File: src/rtl/multicore_priority_scheduler.sv
// Priority task scheduler: per-priority circular FIFOs feed a pool of cores.
// At most one task is dispatched per cycle. It goes to the lowest-indexed free
// core and is taken from the highest aged queue, or else from the highest
// non-empty queue. Each core counts its task down to completion.
module multicore_priority_scheduler #(
    parameter int NUM_CORES   = 4,
    parameter int NUM_PRIO    = 4,
    parameter int QUEUE_DEPTH = 16,
    parameter int DUR_W       = 8,
    parameter int AGE_LIMIT   = 32,
    localparam int PW = (NUM_PRIO > 1) ? $clog2(NUM_PRIO) : 1,
    localparam int CW = (NUM_CORES > 1) ? $clog2(NUM_CORES) : 1
) (
    input  logic                       clk,
    input  logic                       reset_n,
    input  logic                       task_valid,
    output logic                       task_ready,
    input  logic [PW-1:0]              task_priority,
    input  logic [DUR_W-1:0]           task_duration,
    output logic                       task_drop,
    output logic [NUM_CORES-1:0]       core_busy,
    output logic [NUM_CORES-1:0]       core_done,
    output logic [NUM_CORES*DUR_W-1:0] core_time,
    output logic [NUM_PRIO-1:0]        queue_full,
    output logic [NUM_PRIO-1:0]        queue_empty,
    output logic                       dispatch_valid,
    output logic [CW-1:0]              dispatch_core,
    output logic                       dispatch_aged
);
    localparam int QW = $clog2(QUEUE_DEPTH);
    localparam int AW = (AGE_LIMIT > 0) ? $clog2(AGE_LIMIT + 1) : 1;
    localparam logic [QW:0]   DEPTH_C = (QW+1)'(QUEUE_DEPTH);
    localparam logic [AW-1:0] AGE_MAX = AW'(AGE_LIMIT);

    // State
    logic [DUR_W-1:0]     mem_q [NUM_PRIO][QUEUE_DEPTH];
    logic [DUR_W-1:0]     mem_d [NUM_PRIO][QUEUE_DEPTH];
    logic [QW-1:0]        head_q [NUM_PRIO], head_d [NUM_PRIO];
    logic [QW-1:0]        tail_q [NUM_PRIO], tail_d [NUM_PRIO];
    logic [QW:0]          count_q [NUM_PRIO], count_d [NUM_PRIO];
    logic [AW-1:0]        age_q [NUM_PRIO], age_d [NUM_PRIO];
    logic [DUR_W-1:0]     time_q [NUM_CORES], time_d [NUM_CORES];
    logic [NUM_CORES-1:0] busy_q, busy_d, done_q, done_d;
    logic [NUM_PRIO-1:0]  full_q, full_d, empty_q, empty_d;
    logic                 drop_q, drop_d, dv_q, dv_d, da_q, da_d;
    logic [CW-1:0]        dc_q, dc_d;

    // Combinational decisions
    logic                 in_range_s, sel_full_s, enq_s, disp_s;
    logic [DUR_W-1:0]     dur_in_s;
    logic                 free_found_s, high_found_s, aged_found_s;
    logic [CW-1:0]        free_idx_s;
    logic [PW-1:0]        high_idx_s, aged_idx_s, src_idx_s;
    logic [NUM_PRIO-1:0]  push_s, pop_s;

    // Input acceptance: ready follows the registered full flag of the addressed queue
    always_comb begin
        in_range_s = (int'(task_priority) < NUM_PRIO);
        sel_full_s = 1'b0;
        for (int p = 0; p < NUM_PRIO; p++) begin
            sel_full_s = (task_priority == PW'(p)) ? full_q[p] : sel_full_s;
        end
        task_ready = in_range_s ? ~sel_full_s : 1'b1;
        enq_s      = task_valid & task_ready & in_range_s;
        dur_in_s   = (task_duration == '0) ? DUR_W'(1) : task_duration;
    end

    // Core and source-queue selection for this cycle's dispatch
    always_comb begin
        free_found_s = 1'b0;
        free_idx_s   = '0;
        for (int c = NUM_CORES - 1; c >= 0; c--) begin
            free_found_s = free_found_s | ~busy_q[c];
            free_idx_s   = busy_q[c] ? free_idx_s : CW'(c);
        end
        high_found_s = 1'b0;
        high_idx_s   = '0;
        aged_found_s = 1'b0;
        aged_idx_s   = '0;
        for (int p = 0; p < NUM_PRIO; p++) begin
            high_found_s = high_found_s | (count_q[p] != '0);
            high_idx_s   = (count_q[p] != '0) ? PW'(p) : high_idx_s;
            if ((AGE_LIMIT != 0) && (count_q[p] != '0) && (age_q[p] >= AGE_MAX)) begin
                aged_found_s = 1'b1;
                aged_idx_s   = PW'(p);
            end else begin
                aged_idx_s   = aged_idx_s;
            end
        end
        src_idx_s = aged_found_s ? aged_idx_s : high_idx_s;
        disp_s    = free_found_s & high_found_s;
        for (int p = 0; p < NUM_PRIO; p++) begin
            push_s[p] = enq_s & (task_priority == PW'(p));
            pop_s[p]  = disp_s & (src_idx_s == PW'(p));
        end
    end

    // Next state: core countdown, dispatch, enqueue, counts, aging and flags
    always_comb begin
        mem_d   = mem_q;
        head_d  = head_q;
        tail_d  = tail_q;
        count_d = count_q;
        age_d   = age_q;
        time_d  = time_q;
        busy_d  = busy_q;
        done_d  = '0;
        dv_d    = disp_s;
        dc_d    = dc_q;
        da_d    = da_q;
        drop_d  = task_valid & ~in_range_s;
        full_d  = full_q;
        empty_d = empty_q;

        for (int c = 0; c < NUM_CORES; c++) begin
            if (busy_q[c]) begin
                if (time_q[c] == DUR_W'(1)) begin
                    busy_d[c] = 1'b0;
                    time_d[c] = '0;
                    done_d[c] = 1'b1;
                end else begin
                    time_d[c] = time_q[c] - DUR_W'(1);
                end
            end else begin
                time_d[c] = time_q[c];
            end
        end

        // A free core is idle, so loading it never collides with its countdown
        if (disp_s) begin
            time_d[free_idx_s] = mem_q[src_idx_s][head_q[src_idx_s]];
            busy_d[free_idx_s] = 1'b1;
            head_d[src_idx_s]  = head_q[src_idx_s] + QW'(1);
            dc_d               = free_idx_s;
            da_d               = aged_found_s;
        end else begin
            dc_d = dc_q;
            da_d = da_q;
        end

        if (enq_s) begin
            mem_d[task_priority][tail_q[task_priority]] = dur_in_s;
            tail_d[task_priority] = tail_q[task_priority] + QW'(1);
        end else begin
            tail_d = tail_q;
        end

        for (int p = 0; p < NUM_PRIO; p++) begin
            case ({push_s[p], pop_s[p]})
                2'b10:   count_d[p] = count_q[p] + (QW+1)'(1);
                2'b01:   count_d[p] = count_q[p] - (QW+1)'(1);
                default: count_d[p] = count_q[p];
            endcase
            // A non-empty queue that was not served always waits one more cycle:
            // either a different queue won the free core or no core was free.
            if ((count_q[p] == '0) || pop_s[p]) begin
                age_d[p] = '0;
            end else if (age_q[p] < AGE_MAX) begin
                age_d[p] = age_q[p] + AW'(1);
            end else begin
                age_d[p] = age_q[p];
            end
            full_d[p]  = (count_d[p] == DEPTH_C);
            empty_d[p] = (count_d[p] == '0);
        end
    end

    // State registers with synchronous active-low reset
    always_ff @(posedge clk) begin
        if (!reset_n) begin
            for (int p = 0; p < NUM_PRIO; p++) begin
                for (int i = 0; i < QUEUE_DEPTH; i++) begin
                    mem_q[p][i] <= '0;
                end
                head_q[p]  <= '0;
                tail_q[p]  <= '0;
                count_q[p] <= '0;
                age_q[p]   <= '0;
            end
            for (int c = 0; c < NUM_CORES; c++) begin
                time_q[c] <= '0;
            end
            busy_q  <= '0;
            done_q  <= '0;
            full_q  <= '0;
            empty_q <= '1;
            drop_q  <= 1'b0;
            dv_q    <= 1'b0;
            dc_q    <= '0;
            da_q    <= 1'b0;
        end else begin
            mem_q   <= mem_d;
            head_q  <= head_d;
            tail_q  <= tail_d;
            count_q <= count_d;
            age_q   <= age_d;
            time_q  <= time_d;
            busy_q  <= busy_d;
            done_q  <= done_d;
            full_q  <= full_d;
            empty_q <= empty_d;
            drop_q  <= drop_d;
            dv_q    <= dv_d;
            dc_q    <= dc_d;
            da_q    <= da_d;
        end
    end

    // Pack per-core remaining time onto the flat output bus
    always_comb begin
        core_time = '0;
        for (int c = 0; c < NUM_CORES; c++) begin
            core_time[c*DUR_W +: DUR_W] = time_q[c];
        end
    end

    assign core_busy      = busy_q;
    assign core_done      = done_q;
    assign queue_full     = full_q;
    assign queue_empty    = empty_q;
    assign task_drop      = drop_q;
    assign dispatch_valid = dv_q;
    assign dispatch_core  = dc_q;
    assign dispatch_aged  = da_q;

endmodule
File: config.mk
export PLATFORM = asap7
export DESIGN_NAME = multicore_priority_scheduler
export DESIGN_NICKNAME = d
export VERILOG_FILES = /design/src/rtl/multicore_priority_scheduler.sv
export SDC_FILE = /design/constraint.sdc
export NUM_CORES = 2
export LEC_CHECK = 0
export ABC_AREA = 1
export BUFFER_PORTS_ARGS = -buffer_cell BUFx4_ASAP7_75t_R
export CAP_MARGIN = 40
export CORE_UTILIZATION = 63
export CORNER = BC
export DETAILED_ROUTE_END_ITERATION = 7
export PLACE_DENSITY = 0.9
export RECOVER_POWER = 50
export SETUP_SLACK_MARGIN = 30.0
export SYNTH_ARGS = -nofsm -noshare
export SYNTH_HDL_FRONTEND = slang
export SYNTH_SLANG_ARGS = --single-unit
File: constraint.sdc
# times in ps, capacitances in fF
create_clock -name clk -period 410 [get_ports clk]
set_input_delay 82 -clock clk [delete_from_list [all_inputs] [get_ports clk]]
set_output_delay 82 -clock clk [all_outputs]
set_load 2 [all_outputs]
Word level (Yosys, flattened, before mapping)
Cells that the tools add are included.
{"block": "word_totals", "reg_bits": 640}
{"block": "classes", "addsub": 18, "magnitude_cmp": 19, "eq_ne": 22, "mux": 74, "n_bitwise": 28, "n_reduce_logical": 36}
{"op": "512-bit bitwise mux", "count": 1}
{"op": "128-bit 2-to-1 mux", "count": 3}
{"op": "128-bit binary-select mux with 2-bit select", "count": 1}
{"op": "128-bit demux with 2-bit select", "count": 1}
{"op": "8-bit 2-to-1 mux", "count": 13}
{"op": "5-bit zero test", "count": 8}
{"op": "5-bit one-hot mux with 2 select lines", "count": 4}
{"op": "8-bit binary-select mux with 4-bit select", "count": 1}
{"op": "16-bit bitwise mux", "count": 2}
{"op": "32-bit bitwise mux", "count": 1}
{"op": "8-bit demux with 4-bit select", "count": 1}
{"op": "8-bit by 1-bit == test with 1-bit output (second input constant)", "count": 4}
{"op": "32-bit 2-to-1 mux", "count": 1}
{"op": "8-bit by 1-bit subtractor with 8-bit output (second input constant)", "count": 4}
{"op": "4-bit 2-to-1 mux", "count": 7}
{"op": "6-bit by 1-bit adder with 6-bit output (second input constant)", "count": 4}
{"op": "6-bit >= comparator (second input constant)", "count": 4}
{"op": "6-bit < comparator (second input constant)", "count": 4}
{"op": "1-bit 2-to-1 mux", "count": 23}
{"op": "5-bit by 1-bit adder with 5-bit output (second input constant)", "count": 4}
{"op": "5-bit == test (second input constant)", "count": 4}
{"op": "5-bit nonzero test", "count": 4}
{"op": "5-bit by 1-bit subtractor with 5-bit output (second input constant)", "count": 4}
{"op": "2-bit 2-to-1 mux", "count": 9}
{"op": "other kinds (25)", "count": 85}

Depth between registers and ports, before layout
{"block": "logic_depth", "ltp_word": 17, "ltp_mapped": 19}

Worst setup path after synthesis
OpenSTA, ideal clock, no wires.
{"block": "synth_timing", "path_kind": "register -> register", "from": "register count_q[10] in the netlist's numbering", "to": "register empty_q[1] (netlist: queue_empty[1])", "setup_ps": 14.8, "t_arrival_ps": 343.8, "t_required_ps": 395.2, "path_slack_ps": 51.4, "stages_incl_launch_ff": 19, "n_path_buf": 1, "period_less_slack_ps": 358.6, "path_cell_list": "DFFHQNx1 NAND2x2 NOR2x1 NAND2x1 AOI21x1 INVx2 AOI21x1 BUFx6f NOR2x2 NAND2x2 NOR2x2 INVx3 FAx1 INVx1 OR4x1 NAND2x1 NAND2x1 XOR2x2 OAI21x1"}
{"block": "synth_between", "elab_chain_cells": 11}
{"item": "start, declared", "line_no": "40", "text": "logic [QW:0] count_q [NUM_PRIO], count_d [NUM_PRIO];"}
{"item": "start signal, assigned", "line_no": "195", "text": "count_q <= count_d;"}
{"item": "5-bit nonzero test", "line_no": "81, 82, 83"}
{"item": "1-bit logical AND", "line_no": "83", "text": "if ((AGE_LIMIT != 0) && (count_q[p] != '0) && (age_q[p] >= AGE_MAX)) begin"}
{"item": "1-bit 2-to-1 mux", "line_no": "83"}
{"item": "2-bit 2-to-1 mux / 1-bit 2-to-1 mux (equally long branches) (2 in a row)", "line_no": "83"}
{"item": "2-bit 2-to-1 mux", "line_no": "90", "text": "src_idx_s = aged_found_s ? aged_idx_s : high_idx_s;"}
{"item": "2-bit by 1-bit == test with 1-bit output", "line_no": "94", "text": "pop_s[p] = disp_s & (src_idx_s == PW'(p));"}
{"item": "1-bit AND", "line_no": "94"}
{"item": "2-bit by 1-bit == test with 1-bit output / 2-bit == test (equally long branches)", "line_no": "149", "text": "case ({push_s[p], pop_s[p]})"}
{"item": "5-bit one-hot mux with 2 select lines *", "line_no": "149"}
{"item": "5-bit zero test *", "line_no": "164", "text": "empty_d[p] = (count_d[p] == '0);"}
{"item": "end signal, assigned", "line_no": "201", "text": "empty_q <= empty_d;"}
{"item": "end, declared", "line_no": "44", "text": "logic [NUM_PRIO-1:0] full_q, full_d, empty_q, empty_d;"}
Mark *: on every way between the ends. The rest lies on a longest branch, timed or not.
A chain may end at the register's enable or synchronous reset.

Worst setup path after layout
{"block": "layout_timing", "from": "register count_q[0] in the netlist's numbering", "to": "register time_q, in the netlist core_time[15]"}
{"block": "layout_between", "elab_chain_cells": 14}
{"item": "5-bit nonzero test *", "line_no": "81, 82, 83"}
{"item": "1-bit logical AND", "line_no": "83"}
{"item": "2-bit 2-to-1 mux / 1-bit 2-to-1 mux (equally long branches)", "line_no": "83"}
{"item": "2-bit 2-to-1 mux", "line_no": "90"}
{"item": "2-bit NOT with 3-bit output (not written as such)", "line_no": "131", "text": "time_d[free_idx_s] = mem_q[src_idx_s][head_q[src_idx_s]];"}
{"item": "4-bit binary-select mux with 2-bit select", "line_no": "131"}
{"item": "4-bit 2-to-1 mux (not written as such) (2 in a row)", "line_no": "131"}
{"item": "4-bit NOT with 5-bit output (not written as such)", "line_no": "131"}
{"item": "8-bit binary-select mux with 4-bit select", "line_no": "131"}
{"item": "8-bit 2-to-1 mux (not written as such) (2 in a row)", "line_no": "131"}
{"item": "32-bit bitwise mux", "line_no": "131"}
{"item": "32-bit 2-to-1 mux *", "line_no": "130", "text": "if (disp_s) begin"}
{"item": "end signal, assigned", "line_no": "197", "text": "time_q <= time_d;"}
{"item": "end, declared", "line_no": "42", "text": "logic [DUR_W-1:0] time_q [NUM_CORES], time_d [NUM_CORES];"}
Mark *: on every way between the ends. The rest lies on a longest branch, timed or not. The select of a mux whose other input is x is not followed.

==> results.sh <==
export IMPL_synth_top_area_cell="DFFHQNx1"
export IMPL_rsz0062_at_grt="false"
export IMPL_drtAntennaViolNets=0
export IMPL_fp_dieH_um=30.2
export IMPL_dpl_instance_area_um2=503
export IMPL_vias_per_cell=8.16
export IMPL_cp_arrival_ps=476
export IMPL_area_growth_pct=4.28
export IMPL_syn_avg_cell_area_um2=0.123
export IMPL_synthCells=4051
export IMPL_outcome="complete, but fails checks"
export IMPL_synth_distinct_cells=42
export IMPL_multi_input_area_um2=269
export IMPL_ir_worst_vdd_uv=9280
export IMPL_clock_skew_ps=13.6
export IMPL_wirelength_mm=10.7
export IMPL_detail_route_first_pass_iterations=7
export IMPL_synthTopCellsByArea="DFFHQNx1, NAND2x1, OA211x2"
export IMPL_route_m4_wl_mm=1.62
export IMPL_max_slew_margin_rel_pct=-7.31
export IMPL_cts_sinks=640
export IMPL_start_util_pct=63.3
export IMPL_cap_violations=0
export IMPL_violations="max-slew violations"
export IMPL_grt_pass1_wl_mm=16.2
export IMPL_fin_hold_ws_ps=36.2
export IMPL_setup_viol=0
export IMPL_path_class="reg -> reg"
export IMPL_path_clk_slew_ps=16
export IMPL_grt_max_degree=128
export IMPL_dieArea_um2=911
export IMPL_rrSetupSlack_ps=0.8
export IMPL_first_global_vias=30200
export IMPL_row_count=104
export IMPL_coreArea_um2=790
export IMPL_whs_path_depth=1
export IMPL_critPathCaptureType="flop"
export IMPL_num_nets_final=4016
export IMPL_cp_start_kind="flop"
export IMPL_yosysWarnings=1
export IMPL_post_route_period_util_pct=99.8
export IMPL_drtIter0Drc=1099
export IMPL_reg2reg_from="count_q[0]$_SDFF_PN0_"
export IMPL_finalNonFillerCells=4284
export IMPL_clockBufferDepth=3
export IMPL_n_antenna_cell=0
export IMPL_drc_errors=0
export IMPL_num_vias=35000
export IMPL_grt_util_all_layers_pct=13.8
export IMPL_stdcell_area_um2=522
export IMPL_wl_m3_mm=5.36
export IMPL_reg2reg_depth=17
export IMPL_yosysTopAreaCellShare_pct=37.3
export IMPL_dp_cells=4191
export IMPL_fmax_mhz=2440
export IMPL_cts_buffers=31
export IMPL_hold_buffers=0
export IMPL_route_detailed_wl_per_inst_um=2.51
export IMPL_yosysSeqAreaShare_pct=37.3
export IMPL_hold_viol=0
export IMPL_cts_tree="built"
export IMPL_period_needed_ps=409
export IMPL_grt_ovfl_total=0
export IMPL_r2r_end="core_time[15]$_SDFF_PN0_"
export IMPL_ios=67
export IMPL_syn_num_nets=4068
export IMPL_worst_path_max_fanout=46
export IMPL_fill_cells=3632
export IMPL_hpwl_mm=7.19
export IMPL_hp_class="reg -> reg"
export IMPL_io_buffers=65
export IMPL_root_buffer="BUFx8"
export IMPL_finalPower_uw=8490
export IMPL_cp_required_ps=477
export IMPL_h_tree_depth=1
export IMPL_m2Wirelength_mm=3.58
export IMPL_layout_drive_gt1_share_pct=23.8
export IMPL_seq_area_um2=187
export IMPL_synthesis_area_um2=500
export IMPL_hold_end="dispatch_core[0]$_SDFFE_PN0P_"
export IMPL_clock_latency_ps=85
export IMPL_power_density_nw_per_um2=16300
export IMPL_worst_pin_slew_ps=343
export IMPL_die_w_um=30.2
export IMPL_fin_util_pct=66.0
export IMPL_slew_viol_final=63
export IMPL_p_leak_uw=0.350
export IMPL_min_from="dispatch_core[0]$_SDFFE_PN0P_"
export IMPL_globalplace_congestion=0.603
export IMPL_synth_seq_cells=640
==> repair_timing <==
action / CTS / global route
gates cloned: 0 / 4
setup endpoints to repair: 45 / 40
setup buffers: 8 / 24
pin swaps: 3 / 33
resized for setup: 3 / 49
==> state kept, by name, summed over array words and instances (netlist names) <==
signal,count
head_q,16
queue_empty,4
age_q,24
dispatch_valid,1
core_time,32
core_busy,4
dispatch_aged,1
tail_q,16
queue_full,4
count_q,20
dispatch_core,2
mem_q,512
core_done,4
==> worst max path at each step <==
stage / start / to / slack, ps / cells after the start
2_1_floorplan: count_q[10]$_SDFF_PN0_ / queue_empty[1]$_SDFF_PN1_ / 51 / 18
3_3_place_gp: count_q[11]$_SDFF_PN0_ / queue_full[2]$_SDFF_PN0_ / 0.9 / 15
3_5_place_dp: count_q[11]$_SDFF_PN0_ / queue_full[2]$_SDFF_PN0_ / -3 / 15
4_1_cts: count_q[0]$_SDFF_PN0_ / queue_full[2]$_SDFF_PN0_ / 28 / 17
5_1_grt: count_q[5]$_SDFF_PN0_ / core_time[15]$_SDFF_PN0_ / 4 / 17
6_report: count_q[0]$_SDFF_PN0_ / core_time[15]$_SDFF_PN0_ / 0.8 / 17
==> report_power, final <==
part | switching (µW) | total (µW) | internal [µW]
Combinational | 2750 | 4040 | 1290
Clock | 856 | 1770 | 912
Sequential | 111 | 2690 | 2580
==> final cells by class <==
class / instances / share of cell area [%]
Tap cell: 261 / 1.46
Multi-Input combinational cell: 2625 / 51.6
Clock inverter: 13 / 0.277
Clock buffer: 44 / 2.43
Inverter: 492 / 4.20
Sequential cell: 640 / 35.8
Timing Repair Buffer: 208 / 4.22
Tie cell: 1 / 0.00838
==> critical path, stage by stage (launching register included) <==
cell	delay (ps)
DFFHQNx2	52
NAND2x2	17
NOR2x2	12
AOI21x1	14
NOR2x1	15
NAND2x1	16
OAI21x1	18
BUFx6f	23
BUFx12f	23
NOR2x1	23
OAI21x1	12
NAND2x1	18
NAND2x1	10
AOI21x1	11
OAI21x1	9
AOI21x1	19
NOR2x1	19
AOI21x1	11
==> metrics by stage <==
| step | setup slack, ps | TNS [ps] |
|---|---|---|
| 3_5_place_dp | -2.92 | -2.92 |
| 6_report | 0.784 | 0 |
| 4_1_cts | 28.1 | 0 |
| 3_3_place_gp | 0.885 | 0 |
| 2_1_floorplan | 51.4 | 0 |
| 5_1_grt | 3.86 | 0 |
==> logic make-up after synthesis <==
logic type               count (synthesis)  share of synthesized area [%]
AO/OA/AOI/OAI                         1124                           26.3
XOR/XNOR                                33                           1.06
adder cells (fa/ha/maj)                  4                          0.163
buffers and inverters                  785                           9.11
flip-flops                             640                           37.3
other                                    1                        0.00874
AND/OR/NAND/NOR                       1464                           26.1
==> cells in the mapped netlist <==
master      n
TIELOx1     1
AND3x1     64
XNOR2x2     5
INVx2      11
BUFx2     237
AND4x1      5
NAND2x1   822
AOI21x1   128
AOI22x1    76
BUFx4f     12
NOR2x2     10
NAND2x2    13
FAx1        4
AND5x1      4
INVx1     476
OA21x2     38
AO22x1     10
DFFHQNx1  640
BUFx5       2
AO32x1      9
NOR3x1      5
OAI21x1   258
BUFx4       1
BUFx6f     19
AO221x1     1
OAI22x1    15
AND2x4      3
BUFx3      22
AOI221x1    1
AND2x2     39
OR3x1       2
NOR2x1    490
XOR2x1      1
INVx5       1
AOI211x1    1
NAND3x1     4
AO21x1     73
XOR2x2     27
OA211x2   514
INVx3       3
OR4x1       3
INVx4       1
==> routing by layer <==
metal	GRT usage, %	part of all wire, %	up-vias
M7	0	0	-
M3	28.9	50	2722
M1	-	-	13100
M2	33.6	33	18900
M4	2.79	15	152
M5	1.54	1.6	4
M6	0	0.047	0
==> placed cells by master (no fill, tap or decap), drive strengths merged, types with 4 or more instances in the layout <==
cell	instances
NAND2	835
DFFHQN	640
OA211	514
INV	504
NOR2	500
OAI21	258
BUF	252
AOI21	128
AOI22	76
AO21	73
AND3	64
AND2	42
OA21	38
XOR2	28
OAI22	15
AO22	10
AO32	9
NOR3	5
XNOR2	5
AND4	5
AND5	4
FA	4
NAND3	4
(Power assumes the default switching activity.)
